**config.mk**
```make
export PLATFORM = asap7
export DESIGN_NAME = vector_exec_unit
export DESIGN_NICKNAME = d
export VERILOG_FILES = /design/src/rtl/vp_pkg.sv /design/src/rtl/vector_exec_unit_div_step.sv /design/src/rtl/vector_exec_unit.sv
export SDC_FILE = /design/constraint.sdc
export NUM_CORES = 1
export LEC_CHECK = 0
export BUFFER_PORTS_ARGS = -buffer_cell BUFx4_ASAP7_75t_R
export CORE_ASPECT_RATIO = 0.7
export CORE_MARGIN = 1
export CORE_UTILIZATION = 59
export CORNER = BC
export DETAILED_ROUTE_END_ITERATION = 10
export GPL_TIMING_DRIVEN = 0
export PLACE_DENSITY_LB_ADDON = 0.05
export SETUP_SLACK_MARGIN = 30.0
export SLEW_MARGIN = 25
export SYNTH_ARGS = -nofsm -noshare
export SYNTH_HDL_FRONTEND = slang
export SYNTH_SLANG_ARGS = --single-unit
```
**constraint.sdc**
```tcl
# times in ps, capacitances in fF
create_clock -name clk -period 570 [get_ports clk]
set_input_delay 114 -clock clk [delete_from_list [all_inputs] [get_ports clk]]
set_output_delay 114 -clock clk [all_outputs]
set_load 0.5 [all_outputs]
```
**src/rtl/vp_pkg.sv**
```systemverilog
// Shared types for the vector execute stage: opcodes, FSM states, modes.
// The mode decoder resolves flag priority and legality in one place.
package vp_pkg;

    localparam int LANES_D = 4;
    localparam int W_D     = 8;

    typedef enum logic [2:0] {
        OP_MOV  = 3'b000,
        OP_MOVV = 3'b001,
        OP_ADD  = 3'b010,
        OP_SUB  = 3'b011,
        OP_MUL  = 3'b100,
        OP_VADD = 3'b101,
        OP_DIV  = 3'b110,
        OP_NOP  = 3'b111
    } op_e;

    typedef enum logic [2:0] {
        S_IDLE,
        S_SCAL,
        S_LANE,
        S_DIVIT,
        S_DONE
    } state_e;

    typedef enum logic [1:0] {
        M_NOP,
        M_SCAL,
        M_VEC,
        M_DIV
    } mode_e;

    // operSum outranks operALUve, which outranks operALUe
    function automatic mode_e decode_mode(input op_e op, input logic sum,
                                          input logic ve, input logic e);
        mode_e m;
        m = M_NOP;
        priority case (1'b1)
            sum: if (op == OP_VADD) m = M_VEC;
            ve: begin
                if (op == OP_MOVV || op == OP_MUL) m = M_VEC;
                else if (op == OP_DIV) m = M_DIV;
            end
            e: begin
                if (op == OP_MOV || op == OP_ADD || op == OP_SUB) m = M_SCAL;
            end
            default: m = M_NOP;
        endcase
        return m;
    endfunction

endpackage

```
**src/rtl/vector_exec_unit_div_step.sv**
```systemverilog
// One restoring-division iteration: shift in a dividend bit, trial-subtract.
// Purely combinational; the top reuses it for every bit of every lane.
module restoring_div_step #(
    parameter int W = 8
) (
    input  logic [W-1:0] i_rem,
    input  logic         i_dbit,
    input  logic [W-1:0] i_divisor,
    output logic [W-1:0] o_rem,
    output logic         o_qbit
);

    logic [W:0]   w_trial;
    logic [W-1:0] w_diff;

    assign w_trial = {i_rem, i_dbit};
    assign w_diff  = W'(w_trial - {1'b0, i_divisor});
    assign o_qbit  = (w_trial >= {1'b0, i_divisor});
    assign o_rem   = o_qbit ? w_diff : w_trial[W-1:0];

endmodule

```
**src/rtl/vector_exec_unit.sv**
```systemverilog
// Execute stage: scalar ops in one step, vector ops one lane per step,
// DIV one quotient bit per step using a single shared divider slice.
module vector_exec_unit
    import vp_pkg::*;
#(
    parameter int LANES = LANES_D,
    parameter int W     = W_D
) (
    input  logic               clk,
    input  logic               rst_n,
    input  logic               start,
    input  logic [2:0]         opALU,
    input  logic               operALUe,
    input  logic               operALUve,
    input  logic               operSum,
    input  logic [LANES*W-1:0] vecA,
    input  logic [LANES*W-1:0] vecB,
    input  logic [W-1:0]       scalA,
    input  logic [W-1:0]       scalB,
    output logic               busy,
    output logic               done,
    output logic [LANES*W-1:0] vec_res,
    output logic [W-1:0]       scal_res,
    output logic               we_vec,
    output logic               we_scal,
    output logic               div_zero,
    output logic               illegal
);

    localparam int LW = (LANES > 1) ? $clog2(LANES) : 1;
    localparam int BW = (W > 1) ? $clog2(W) : 1;

    state_e r_state, w_next;
    mode_e  r_mode, w_mode;
    op_e    r_op;

    logic [LANES*W-1:0] r_va, r_vb, r_vec;
    logic [W-1:0]       r_sa, r_sb, r_scal, r_rem;
    logic [W-2:0]       r_q;
    logic [LW-1:0]      r_lane;
    logic [BW-1:0]      r_bit;
    logic               r_dz;

    logic [W-1:0] w_lane_a, w_lane_b, w_lane_res, w_scal_res, w_rem_n;
    logic         w_dbit, w_qbit, w_last_lane, w_last_bit, w_cap;

    assign w_mode      = decode_mode(op_e'(opALU), operSum, operALUve, operALUe);
    assign w_cap       = (r_state == S_IDLE) && start;
    assign w_last_lane = (r_lane == LW'(LANES - 1));
    assign w_last_bit  = (r_bit == BW'(W - 1));
    assign w_lane_a    = r_va[r_lane*W +: W];
    assign w_lane_b    = r_vb[r_lane*W +: W];
    assign w_dbit      = w_lane_a[BW'(W - 1) - r_bit];

    restoring_div_step #(.W(W)) u_div (
        .i_rem     (r_rem),
        .i_dbit    (w_dbit),
        .i_divisor (r_sb),
        .o_rem     (w_rem_n),
        .o_qbit    (w_qbit)
    );

    always_comb begin
        w_lane_res = w_lane_a;
        unique case (r_op)
            OP_MOVV: w_lane_res = r_sb;
            OP_MUL:  w_lane_res = w_lane_a * r_sb;
            OP_VADD: w_lane_res = w_lane_a + w_lane_b;
            default: w_lane_res = w_lane_a;
        endcase
    end

    always_comb begin
        w_scal_res = r_sb;
        unique case (r_op)
            OP_ADD:  w_scal_res = r_sa + r_sb;
            OP_SUB:  w_scal_res = r_sa - r_sb;
            default: w_scal_res = r_sb;
        endcase
    end

    always_ff @(posedge clk or negedge rst_n) begin
        if (!rst_n) r_state <= S_IDLE;
        else        r_state <= w_next;
    end

    always_comb begin
        w_next = r_state;
        unique case (r_state)
            S_IDLE: begin
                if (start) begin
                    unique case (w_mode)
                        M_SCAL:  w_next = S_SCAL;
                        M_VEC:   w_next = S_LANE;
                        M_DIV:   w_next = S_DIVIT;
                        default: w_next = S_DONE;
                    endcase
                end
            end
            S_SCAL:  w_next = S_DONE;
            S_LANE:  if (w_last_lane) w_next = S_DONE;
            S_DIVIT: if (w_last_lane && w_last_bit) w_next = S_DONE;
            S_DONE:  w_next = S_IDLE;
            default: w_next = S_IDLE;
        endcase
    end

    always_ff @(posedge clk or negedge rst_n) begin
        if (!rst_n) begin
            r_mode <= M_NOP;
            r_op   <= OP_MOV;
            r_va   <= '0;
            r_vb   <= '0;
            r_sa   <= '0;
            r_sb   <= '0;
            r_vec  <= '0;
            r_scal <= '0;
            r_rem  <= '0;
            r_q    <= '0;
            r_lane <= '0;
            r_bit  <= '0;
            r_dz   <= 1'b0;
        end else begin
            if (w_cap) begin
                r_mode <= w_mode;
                r_op   <= op_e'(opALU);
                r_va   <= vecA;
                r_vb   <= vecB;
                r_sa   <= scalA;
                r_sb   <= scalB;
                r_rem  <= '0;
                r_lane <= '0;
                r_bit  <= '0;
                r_dz   <= (w_mode == M_DIV) && (scalB == '0);
            end
            if (r_state == S_SCAL) r_scal <= w_scal_res;
            if (r_state == S_LANE) begin
                r_vec[r_lane*W +: W] <= w_lane_res;
                r_lane <= w_last_lane ? '0 : r_lane + 1'b1;
            end
            // divisor 0 always passes the trial compare, giving all-ones
            if (r_state == S_DIVIT) begin
                r_q <= {r_q[W-3:0], w_qbit};
                if (w_last_bit) begin
                    r_vec[r_lane*W +: W] <= {r_q, w_qbit};
                    r_rem  <= '0;
                    r_bit  <= '0;
                    r_lane <= w_last_lane ? '0 : r_lane + 1'b1;
                end else begin
                    r_rem <= w_rem_n;
                    r_bit <= r_bit + 1'b1;
                end
            end
        end
    end

    assign busy     = (r_state != S_IDLE);
    assign done     = (r_state == S_DONE);
    assign we_vec   = done && (r_mode == M_VEC || r_mode == M_DIV);
    assign we_scal  = done && (r_mode == M_SCAL);
    assign illegal  = done && (r_mode == M_NOP) && (r_op != OP_NOP);
    assign div_zero = r_dz;
    assign vec_res  = r_vec;
    assign scal_res = r_scal;

endmodule

```
# Word level (Yosys, flattened, before mapping)
# Index checks and enable logic that the tools add are counted.
op_classes:
  n_mul: 1
  add_sub_neg: 8
  n_eq_ne: 27
  reduce_logical: 18
  shift: 5
  magnitude_cmp: 2
  mux: 33
op_table:
  columns: ["op", "n"]
  rows:
  - ["32-bit two-way mux", 3]
  - ["8-bit by 34-bit indexed part select with 32-bit output", 2]
  - ["32-bit bitwise mux", 2]
  - ["32-bit by 6-bit indexed part select with 8-bit output", 2]
  - ["5-bit negation with 34-bit output", 1]
  - ["8-bit by 34-bit variable shift with 32-bit output (first input constant)", 1]
  - ["8-bit two-way mux", 4]
  - ["8-bit case mux with 3 select lines", 1]
  - ["3-bit equality test (second input constant)", 7]
  - ["2-bit two-way mux", 10]
  - ["3-bit by 2-bit equality test with 1-bit output (second input constant)", 6]
  - ["3-bit two-way mux", 6]
  - ["8-bit adder", 2]
  - ["8-bit case mux with 2 select lines", 1]
  - ["8-bit subtractor", 2]
  - ["3-bit case mux with 4 select lines", 1]
  - ["2-bit equality test (second input constant)", 5]
  - ["3-bit by 1-bit equality test with 1-bit output (second input constant)", 3]
  - ["9-bit by 8-bit >= comparator with 1-bit output", 1]
  - ["3-bit case mux with 3 select lines", 1]
  - ["8-bit logical NOT", 1]
  - ["8-bit by 8-bit multiplier with 8-bit output", 1]
  - ["1-bit logical AND", 7]
  - ["3-bit logical NOT", 2]
  - ["14 further kinds", 22]
word_totals:
  elab_cells: 108
  out_inout_bits: 46
  register_bits: 149

# Longest topological paths before layout
# Gate-level depths: netlist (run 1).
logic_depth:
  ltp_word: 11
  mapped_depth: 22
  ltp_nobuf: 20

# By module
# A second synthesis (run 1) with hierarchy kept.
unflattened:
  hier_cells: 1018
  area_unflattened_um2: 140.930
modules_own_cells:
  columns: ["mod", "cells_per_inst", "n_inst", "area_per_inst_um2"]
  rows:
  - ["vector_exec_unit", 931, 1, 131.176]
  - ["restoring_div_step", 87, 1, 9.754]

# Worst setup path after synthesis (run 1)
# Ideal clock, no wire load.
synth_path:
  path_type: "reg2reg"
  start: "reg r_lane[1]"
  end: "reg r_vec[15], in the netlist vec_res[15]"
  setup_time_ps: 14.8
  t_arrival_ps: 527.9
  stages_incl_launch_ff: 20
  path_slack_ps: 27.3
  path_cell_list: "DFFASRHQNx1 -> BUFx2 -> BUFx3 -> OA211x2 -> NOR2x1 -> OR2x2 -> FAx1 -> XNOR2x2 -> XNOR2x2 -> FAx1 -> FAx1 -> XNOR2x2 -> XNOR2x2 -> XNOR2x2 -> XNOR2x2 -> XNOR2x2 -> XNOR2x2 -> XNOR2x1 -> OAI22x1 -> AO21x1"
synth_via:
  elab_chain_cells: 9
  elab_cells_between_ends: 17
synth_rtl:
  columns: ["item", "line", "text"]
  rows:
  - ["from (decl)", "vector_exec_unit.sv:40", "logic [LW-1:0] r_lane;"]
  - ["from (signal assigned)", "vector_exec_unit.sv:139", "r_lane <= w_last_lane ? '0 : r_lane + 1'b1;"]
  - ["from (signal assigned)", "vector_exec_unit.sv:148", "r_lane <= w_last_lane ? '0 : r_lane + 1'b1;"]
  - ["32-bit by 6-bit indexed part select with 8-bit output (on tied branches)", "vector_exec_unit.sv:51, vector_exec_unit.sv:52", null]
  - ["8-bit by 8-bit multiplier with 8-bit output / 8-bit adder (equally long branches)", "vector_exec_unit.sv:67, vector_exec_unit.sv:68", null]
  - ["8-bit case mux with 3 select lines", "vector_exec_unit.sv:65", "unique case (r_op)"]
  - ["8-bit by 34-bit indexed part select with 32-bit output", "vector_exec_unit.sv:138", "r_vec[r_lane*W +: W] <= w_lane_res;"]
  - ["32-bit bitwise mux", "vector_exec_unit.sv:138", null]
  - ["32-bit two-way mux", "vector_exec_unit.sv:137", "if (r_state == S_LANE) begin"]
  - ["32-bit bitwise mux", "vector_exec_unit.sv:145", "r_vec[r_lane*W +: W] <= {r_q, w_qbit};"]
  - ["32-bit two-way mux", "vector_exec_unit.sv:144", "if (w_last_bit) begin"]
  - ["32-bit two-way mux (*)", "vector_exec_unit.sv:142", "if (r_state == S_DIVIT) begin"]
  - ["to (signal, indexed assignment)", "vector_exec_unit.sv:138", null]
  - ["to (signal, indexed assignment)", "vector_exec_unit.sv:145", null]
  - ["to (decl)", "vector_exec_unit.sv:37", "logic [LANES*W-1:0] r_va, r_vb, r_vec;"]
# Mark *: on every way between the ends. The rest lies on a longest branch, timed or not. The select of a mux whose other input is x is not followed.
# A chain may end at the register's enable or synchronous reset.

# Final worst setup path (run 1)
layout_path:
  start: "reg r_lane[1]"
  end: "reg r_vec[23], in the netlist vec_res[23]"
# The elaborated chain is that of the path after synthesis.

==> results of run 1 <==
==> worst register-to-register path, stage delays in order (launching register included) <==
cell	delay, ps
DFFASRHQNx1	54
BUFx6f	25
BUFx12f	18
NAND2x1	8
OA211x2	25
NOR2x2	12
OR2x2	20
FAx1	42
XNOR2x2	28
XNOR2x2	27
FAx1	46
FAx1	29
XNOR2x2	32
XNOR2x2	22
XNOR2x2	25
XNOR2x2	21
XNOR2x2	21
XNOR2x2	27
XNOR2x1	17
OAI22x1	17
AO21x1	17
==> layer usage <==
layer / share of wire, % / global-route usage, %
M2: 37 / 34.1
M3: 45 / 24.1
M4: 15 / 4.49
M5: 2.8 / 2.79
M6: 0 / 0
M7: 0 / 0
==> worst max-delay path by stage <==
stage	startpoint	endpoint	slack, ps	cells after the start
after global routing	r_lane[1]$_DFF_PN0_	vec_res[31]$_DFF_PN0_	14	20
after floorplan	r_lane[1]$_DFF_PN0_	vec_res[15]$_DFF_PN0_	35	19
final	r_lane[1]$_DFF_PN0_	vec_res[23]$_DFF_PN0_	22	20
after global placement	r_lane[1]$_DFF_PN0_	vec_res[15]$_DFF_PN0_	-10	20
after detailed placement	r_lane[0]$_DFF_PN0_	vec_res[15]$_DFF_PN0_	-12	19
after CTS	r_lane[1]$_DFF_PN0_	vec_res[23]$_DFF_PN0_	26	20
==> metrics by stage <==
| step | setup slack [ps] | instances | hold slack (ps) |
|---|---|---|---|
| after floorplan | 34.8 | 1134 | 37.5 |
| after global placement | -10.4 | 1360 | 38.7 |
| after detailed placement | -12.2 | 1362 | 38.8 |
| after CTS | 26.5 | 1404 | 39.1 |
| after global routing | 13.9 | 1412 | 40.1 |
| final | 22.2 | 1412 | 39.0 |
==> Yosys cell counts, types with 14 or more instances <==
library cell  count  area share, %
BUFx2            53            2.8
AO21x1          133            8.5
OA211x2          41            3.5
DFFASRHQNx1     149             41
XOR2x2           14            1.6
AO32x1           15            1.3
NAND2x1          50            3.2
XNOR2x2          37            4.3
OAI22x1          20            2.1
OR3x1            23            1.5
AOI21x1          15            1.3
NOR2x1           73            4.7
INVx1           120            3.8
OAI21x1          20            1.7
FAx1             25            3.7
AND2x2           38            2.4
OA21x2           22            1.6
OR2x2            25            1.6
AND3x1           58            3.7
==> flip-flops by register name (all words and copies together), names as in the netlist <==
name and count:
r_mode 2, r_state 3, vec_res 32, r_va 32, r_sb 8, r_bit 3, r_op 3, r_q 7
r_vb 32, r_lane 2, r_sa 8, div_zero 1, scal_res 8, r_rem 8
==> power breakdown <==
group | leakage [nW] | switching (mW) | internal (mW)
logic | 72.6 | 1.12 | 1.25
registers | 16.5 | 0.133 | 0.589
clock network | 4.63 | 0.162 | 0.219
total | 93.7 | 1.41 | 2.06
==> logic make-up (layout without fill, tap and decap cells) <==
family                   count (synthesis)  in the layout  synth area share, %
AO/OA/AOI/OAI                          285            285                 22.3
XOR/XNOR                                53             53                 6.22
adder cells (fa/ha/maj)                 37             37                 4.87
buffers and inverters                  179            365                 7.10
flip-flops                             149            149                 41.2
other                                    1            149               0.0319
AND/OR/NAND/NOR                        282            282                 18.3
==> cells in the final DEF, fill, tap and decap left out, types with 14 or more instances in the layout <==
cell / n
FAx1: 25
AND2x2: 38
BUFx4: 135
AND3x1: 58
OAI21x1: 20
OR3x1: 23
OA211x2: 41
AOI21x1: 15
DFFASRHQNx1: 149
NOR2x1: 67
BUFx10: 16
OAI22x1: 20
XNOR2x2: 37
BUFx3: 21
INVx1: 118
OR2x2: 25
OA21x2: 22
BUFx2: 51
XOR2x2: 14
TIEHIx1: 149
AO32x1: 15
NAND2x1: 50
AO21x1: 133
==> repair_timing <==
item	4_1_cts	5_1_grt
gates resized for setup	12	3
pin swaps	13	8
endpoints found under the setup margin	12	17
setup buffers	12	8
==> cell type report <==
cell class	instances	area, µm²	share of cell area (%)
Timing Repair Buffer	156	16.1	9.57
Tie cell	149	6.52	3.88
Tap cell	92	2.68	1.60
Multi-Input combinational cell	657	71.1	42.4
Clock inverter	9	0.787	0.469
Clock buffer	21	4.24	2.53
Inverter	122	5.39	3.21
Buffer	57	4.65	2.77
Sequential cell	149	56.5	33.6
==> flow_summary.ini, run 1 <==
[logic_synthesis]
ys_types = 40
postSynthAreaPerCell_um2 = 0.139
synth-seq-area-share_pct = 41.2
synth_area_um2 = 137
synthArstFlopShare_pct = 100
synth_seq_cells = 149
yosys_warnings = 1
synthCells = 986
synth_ff_type = DFFASRHQNx1

[setup_path]
r2r_cells = 20
worstPathCellList = BUFx6f > BUFx12f > NAND2x1 > OA211x2 > NOR2x2 > OR2x2 > FAx1 > XNOR2x2 > XNOR2x2 > FAx1 > FAx1 > XNOR2x2 > XNOR2x2 > XNOR2x2 > XNOR2x2 > XNOR2x2 > XNOR2x2 > XNOR2x1 > OAI22x1 > AO21x1
path_common_cell = XNOR2x2
r2r-end = vec_res[23]$_DFF_PN0_
cp_num_buf_inv = 2
r2r-start = r_lane[1]$_DFF_PN0_
r2r_slack_ps = 22
max_stage_delay_ps = 54
endpoint_kind = register
crit_fanout = 8
worstSetupPathType = reg2reg
cp_data_required_time_ps = 618
critPathArrivalTime_ps = 595
start_kind = register
crit_path_top_delay_cell = DFFASRHQNx1
critPathTopFamily = XOR/XNOR gates

[timing]
setup_tns_ps = 0
min_period_over_period_pct = 96.1
maxSlewViolCount = 0
slew_headroom_pct = 73.9
clock_skew_ps = 7.64
worstMarginPinSlew_ps = 83.4
hold_viol = 0
rsz0062_at_grt = true
fmax_mhz = 1830
period_minus_slack_ps = 548
setup_viol = 0

[detailed_routing]
antenna_left = 0
drtPass1Iterations = 4
vias_per_cell = 7.43
m3WireLength_um = 1420
wl_m4_um = 491
first_iter_violations = 371
wl_m2_um = 1180
drcViolationCount = 0
vias = 10500
wl_per_cell_um = 2.25
routed_wl_um = 3180

[clock_network]
cts.sinks = 149
numCtsBuffers = 17
cts_hold_buf = 0
clkTransAtPathRegs_ps = 12
htree_levels = 4
root_buffer = BUFx4
insertion_delay_ps = 66
tritoncts = built
cts_buffer_depth = 2

[hold_path]
whs_path_depth = 1
min_path_type = reg2reg
worstHoldStart = vec_res[13]$_DFF_PN0_
hold_path_end = vec_res[13]$_DFF_PN0_

[run_status]
status = complete, no violations

[global_routing]
first_global_vias = 9464
grtUsageTotal_pct = 13.3
grt_max_degree = 60
grt_pass1_wl_um = 4970
gr-total-overflow = 0

[place]
hpwlAfterDp_um = 2450
post_dp_cell_area_um2 = 161
numPortBuffers = 134
gp_congestion = 0.631

[layout]
diodes = 0
syn_to_final_growth_pct = 22.6
drive_above_1_share_pct = 34.8
final_area_um2 = 168
nets = 1423
finish.utilization_pct = 74.5
fill_cells = 1230

[pwr]
power.leakage_nw = 93.7
vdd.ir_drop.worst_v = 0.00947
powerDensity_mw_per_mm2 = 20700
p_total_mw = 3.48

[die]
dieHeight_um = 14.8
start_util_pct = 60.8
rows = 46
die_w_um = 20.2
core_area_um2 = 225
dieArea_um2 = 298
ios = 135

[job]
cap_viol_max_count = 0
(Power assumes the default switching activity.)
==> run 2: changes to the inputs <==
--- a/config.mk
+++ b/config.mk
@@ -5,7 +5,7 @@
 export SDC_FILE = /design/constraint.sdc
 export NUM_CORES = 1
 export LEC_CHECK = 0
-export BUFFER_PORTS_ARGS = -buffer_cell BUFx4_ASAP7_75t_R
+export BUFFER_PORTS_ARGS = -buffer_cell BUFx2_ASAP7_75t_R
 export CORE_ASPECT_RATIO = 0.7
 export CORE_MARGIN = 1
 export CORE_UTILIZATION = 59
==> run 2 against run 1 <==
Effect of this change: global-route usage about the same; register-to-register slack improved by 9 ps; final cell count up 0.99%; flip-flop and latch count unchanged; die area is the same; non-clock buffer count increased by 12; first-iteration DRC count decreased by 6.2%; hold slack better by 0.14 ps; critical path depth is the same; largest cell class unchanged; power is 0.53% lower; sequential power is essentially flat; critical path type unchanged; combinational power hardly changed.
==> flow_summary.ini, run 2 (synthesis results as in run 1) <==
[run_status]
status = complete, no violations

[detailed_routing]
vias = 10700
routed_wl_um = 3240
wl_m2_um = 1190
antenna_left = 0
drcViolationCount = 0
first_iter_violations = 348
wl_m4_um = 506
drtPass1Iterations = 4
m3WireLength_um = 1450
wl_per_cell_um = 2.27
vias_per_cell = 7.51

[die]
rows = 46
dieArea_um2 = 298
die_w_um = 20.2
core_area_um2 = 225
dieHeight_um = 14.8
start_util_pct = 60.8
ios = 135

[clock_network]
numCtsBuffers = 17
tritoncts = built
insertion_delay_ps = 66
root_buffer = BUFx4
cts.sinks = 149
cts_buffer_depth = 2
clkTransAtPathRegs_ps = 12
htree_levels = 4

[timing]
hold_viol = 0
rsz0062_at_grt = true
maxSlewViolCount = 0
period_minus_slack_ps = 538
slew_headroom_pct = 64.6
setup_tns_ps = 0
worstMarginPinSlew_ps = 113
min_period_over_period_pct = 94.4
setup_viol = 0
fmax_mhz = 1860
clock_skew_ps = 5.64

[global_routing]
use_m3_pct = 24.3
m4_usage_pct = 4.63
first_global_vias = 9544
grtUsageTotal_pct = 13.3
grt_max_degree = 58
top_usage_layer = M2
grt_pass1_wl_um = 4940
grtUsagem2_pct = 33.5
gr-total-overflow = 0

[setup_path]
endpoint_kind = register
max_stage_delay_ps = 54
cp_data_required_time_ps = 619
start_kind = register
path_common_cell = XNOR2x2
crit_fanout = 10
worstPathCellList = BUFx6f > BUFx3 > OA211x2 > NOR2x2 > OR2x2 > FAx1 > BUFx3 > XNOR2x2 > XNOR2x2 > FAx1 > FAx1 > XNOR2x2 > XNOR2x2 > XNOR2x2 > XNOR2x2 > XNOR2x2 > XNOR2x2 > XNOR2x1 > OAI22x1 > AO21x1
crit_path_top_delay_cell = DFFASRHQNx1
critPathArrivalTime_ps = 587
worstSetupPathType = reg2reg

[hold_path]
min_path_type = reg2reg

[place]
numPortBuffers = 134
gp_congestion = 0.620
hpwlAfterDp_um = 2450
post_dp_cell_area_um2 = 157

[layout]
finish.utilization_pct = 73.4
drive_above_1_share_pct = 35.6
final_common_cell = BUFx2
diodes = 0
nets = 1435
layout_common_cells = BUFx2, DFFASRHQNx1, TIEHIx1, AO21x1, INVx1
syn_to_final_growth_pct = 20.8
final_area_um2 = 165

[job]
cap_viol_max_count = 0

[pwr]
powerDensity_mw_per_mm2 = 20900
vdd.ir_drop.worst_v = 0.0117
p_total_mw = 3.46
power.leakage_nw = 90.5
[run 2: worst max-delay path, delay by kind of cell, from the launching register on]
family	cells	cell delay (ps)
AOI/OAI and AO/OA	3	67
xor gates and xnor gates	9	210
adders and majority gates	3	98
buffers and inverters	3	62
DFF	1	54
and+or+nand+nor	2	26
[run 2: metal layers]
layer | part of all wire [%] | up-vias
M1 | - | 3785
M2 | 37 | 5824
M3 | 45 | 987
M4 | 16 | 106
M5 | 2.9 | 4
M6 | 0.062 | 0
M7 | 0 | -
[run 2: where the power goes]
group / switching [mW] / internal [mW]
combinational: 1.13 / 1.24
clock: 0.175 / 0.195
sequential: 0.133 / 0.589
[run 2: area by class of cell]
type                            instances  area [µm²]
Buffer                                 57        4.65
Sequential cell                       149        56.5
Tap cell                               92        2.68
Multi-Input combinational cell        657        71.2
Inverter                              122        5.42
Clock buffer                           19        3.67
Tie cell                              149        6.52
Fill cell                            1266        59.9
Clock inverter                         13        1.62
Timing Repair Buffer                  168        13.2
[run 2: path summary, 6_finish.rpt]
path                                             from                    end  slack (ps)  depth (start not counted)
max in group asynchronous                       rst_n   r_rem[2]$_DFFE_PN0P_         426                          2
worst min-delay path            vec_res[21]$_DFF_PN0_  vec_res[21]$_DFF_PN0_          39                          1
min in group asynchronous                       rst_n   r_vb[20]$_DFFE_PN0P_          58                          1
worst max-delay path              r_lane[1]$_DFF_PN0_   vec_res[7]$_DFF_PN0_          32                         20
worst min register to register  vec_res[21]$_DFF_PN0_  vec_res[21]$_DFF_PN0_          39                          1
worst max register to register    r_lane[1]$_DFF_PN0_   vec_res[7]$_DFF_PN0_          32                         20
[run 2: timing repair]
item | 4_1_cts | 5_1_grt
setup buffers | 9 | 22
pin swaps | 4 | 26
hold endpoints to repair | 0 | 0
hold buffers | 0 | 0
gates cloned | 1 | 0
gates resized for setup | 5 | 14
setup endpoints to repair | 12 | 18
[run 2: per-stage QoR]
step	hold slack [ps]	setup WS (ps)	cells
finish	39.2	31.7	1426
global route	40.1	23.9	1426
CTS	39.5	28.6	1404
detailed placement	39.3	-9.43	1362
global placement	38.7	-6.18	1360
floorplan	37.5	34.8	1134
==> run 3: changes to the inputs <==
--- a/config.mk
+++ b/config.mk
@@ -13,8 +13,9 @@
 export DETAILED_ROUTE_END_ITERATION = 10
 export GPL_TIMING_DRIVEN = 0
 export PLACE_DENSITY_LB_ADDON = 0.05
+export REMOVE_ABC_BUFFERS = 1
 export SETUP_SLACK_MARGIN = 30.0
-export SLEW_MARGIN = 25
+export SLEW_MARGIN = 10
 export SYNTH_ARGS = -nofsm -noshare
 export SYNTH_HDL_FRONTEND = slang
 export SYNTH_SLANG_ARGS = --single-unit
==> run 3 against run 2 <==
Effect of this change: hold slack worse by 0.075 ps; register-to-register slack lost 5 ps; final cell count fell by 3.4%; non-clock buffer count down 48; global-route usage is 0.89 points lower; combinational power shrank 3%; fmax is 0.98% lower; sequential share of layout area up 0.57 points; critical endpoint is now vec_res[31]$_DFF_PN0_.
==> flow_summary.ini, run 3 (synthesis results as in run 1) <==
[layout]
layout_common_cells = DFFASRHQNx1, TIEHIx1, BUFx2, AO21x1, INVx1
fill_cells = 1275
final_area_um2 = 163
syn_to_final_growth_pct = 18.8
nets = 1387
multi_input_area_um2 = 71.2
diodes = 0
regArea_um2 = 56.5
drive_above_1_share_pct = 33.1

[setup_path]
crit_path_top_delay_cell = DFFASRHQNx1
cp_data_required_time_ps = 617
max_stage_delay_ps = 50
start_kind = register
r2r-start = r_lane[1]$_DFF_PN0_
cp.depth = 21
r2r-end = vec_res[31]$_DFF_PN0_
r2r_slack_ps = 26
worstPathCellList = BUFx3 > BUFx12f > NAND2x2 > OA211x2 > NOR2x2 > OR2x2 > FAx1 > BUFx3 > XNOR2x2 > XNOR2x2 > FAx1 > FAx1 > XNOR2x2 > XNOR2x2 > XNOR2x2 > XNOR2x2 > XNOR2x2 > XNOR2x2 > XNOR2x1 > OAI22x1 > AO21x1
critPathArrivalTime_ps = 591
endpoint_kind = register
worstSetupPathType = reg2reg
crit_fanout = 6
r2r_cells = 21
cp_num_buf_inv = 3
path_common_cell = XNOR2x2
critPathTopFamily = XOR/XNOR gates

[timing]
worstMarginPinSlew_ps = 244
period_minus_slack_ps = 544
slew_headroom_pct = 23.8
min_period_over_period_pct = 95.4
maxSlewViolCount = 0
fmax_mhz = 1840
clock_skew_ps = 4.77
setup_tns_ps = 0
hold_viol = 0
fin_ws_ps = 26.4
setup_viol = 0
rsz0062_at_grt = true

[global_routing]
grtUsageTotal_pct = 12.4
grt_max_degree = 69
first_global_vias = 9162
grt_pass1_wl_um = 4670
gr-total-overflow = 0

[die]
dieHeight_um = 14.8
start_util_pct = 60.8
rows = 46
core_area_um2 = 225
ios = 135
dieArea_um2 = 298
die_w_um = 20.2

[pwr]
power.leakage_nw = 89.1
vdd.ir_drop.worst_v = 0.00826
powerDensity_mw_per_mm2 = 21200
p_total_mw = 3.46

[detailed_routing]
vias_per_cell = 7.42
first_iter_violations = 268
drcViolationCount = 0
vias = 10200
antenna_left = 0
drtPass1Iterations = 4
wl_per_cell_um = 2.20
routed_wl_um = 3030

[place]
numPortBuffers = 134
place_ws_ps = -114
gp_congestion = 0.570
post_dp_cell_area_um2 = 154
hpwlAfterDp_um = 2070

[hold_path]
min_path_type = reg2reg
whs_path_depth = 1
hold_path_end = vec_res[12]$_DFF_PN0_
worstHoldStart = vec_res[12]$_DFF_PN0_

[clock_network]
insertion_delay_ps = 64
tritoncts = built
clkTransAtPathRegs_ps = 15
root_buffer = BUFx4
cts.sinks = 149
cts_hold_buf = 0
htree_levels = 4
numCtsBuffers = 17
cts_buffer_depth = 2

[run_status]
status = complete, no violations

[job]
cap_viol_max_count = 0
## run 3: cell types whose count changed in the layout (fill, tap and decap cells not counted), sizes merged
cell / change
CKINVDC: -2
BUF: -42
INV: -5
## run 3: through the flow
stage / cells / utilization, % / hold slack [ps]
global placement: 1303 / 67.3 / 38.8
CTS: 1364 / 71.5 / 39.3
floorplan: 1077 / - / 37.5
finish: 1377 / 72.2 / 39.1
detailed placement: 1310 / 68.2 / 38.8
global route: 1377 / 72.2 / 40.3
## run 3: worst reg2reg max path, delay by kind of cell (launching register included)
kind                       cells  stage delay, ps
AOI/OAI and AO/OA              3              61
xor gates and xnor gates       9             209
adders and majority gates      3             104
buffers and inverters          3              57
DFF                            1              50
and+or+nand+nor                3              46
## run 3: layer usage
metal | routed length (µm) | part of all wire (%) | global-route usage, %
M4 | 456 | 15 | 4.20
M7 | 0 | 0 | 0
M5 | 108 | 3.6 | 3.13
M2 | 1070 | 35 | 30.7
M6 | 0 | 0 | 0
M3 | 1390 | 46 | 23.1
## run 3: report_power, final
part	internal, mW	total, mW	switching, mW
Sequential	0.589	0.756	0.167
Clock	0.231	0.389	0.159
Combinational	1.24	2.31	1.07
## run 3: timing repair
item                                    in CTS  in global routing
hold endpoints to repair                     0                  0
resized for setup                           11                  3
cloned                                       0                  2
endpoints found under the setup margin      29                 24
pin swaps                                   14                 17
setup buffers                               23                  9
## run 3: area by class of cell
cell class,instances,area share [%]
Multi-Input combinational cell,657,43.7
Clock inverter,6,0.296
Timing Repair Buffer,177,9.39
Clock buffer,25,2.88
Inverter,122,3.35
Tie cell,149,4.00
Tap cell,92,1.65
Sequential cell,149,34.7
## run 3: how the worst max path moves through the flow
stage | startpoint | to | slack [ps]
final | r_lane[1]$_DFF_PN0_ | vec_res[31]$_DFF_PN0_ | 26
after global routing | r_lane[1]$_DFF_PN0_ | vec_res[31]$_DFF_PN0_ | 13
after CTS | r_lane[1]$_DFF_PN0_ | vec_res[31]$_DFF_PN0_ | 23
after detailed placement | r_lane[0]$_DFF_PN0_ | vec_res[15]$_DFF_PN0_ | -114
after global placement | r_lane[1]$_DFF_PN0_ | vec_res[15]$_DFF_PN0_ | -167
after floorplan | r_lane[1]$_DFF_PN0_ | vec_res[15]$_DFF_PN0_ | -90
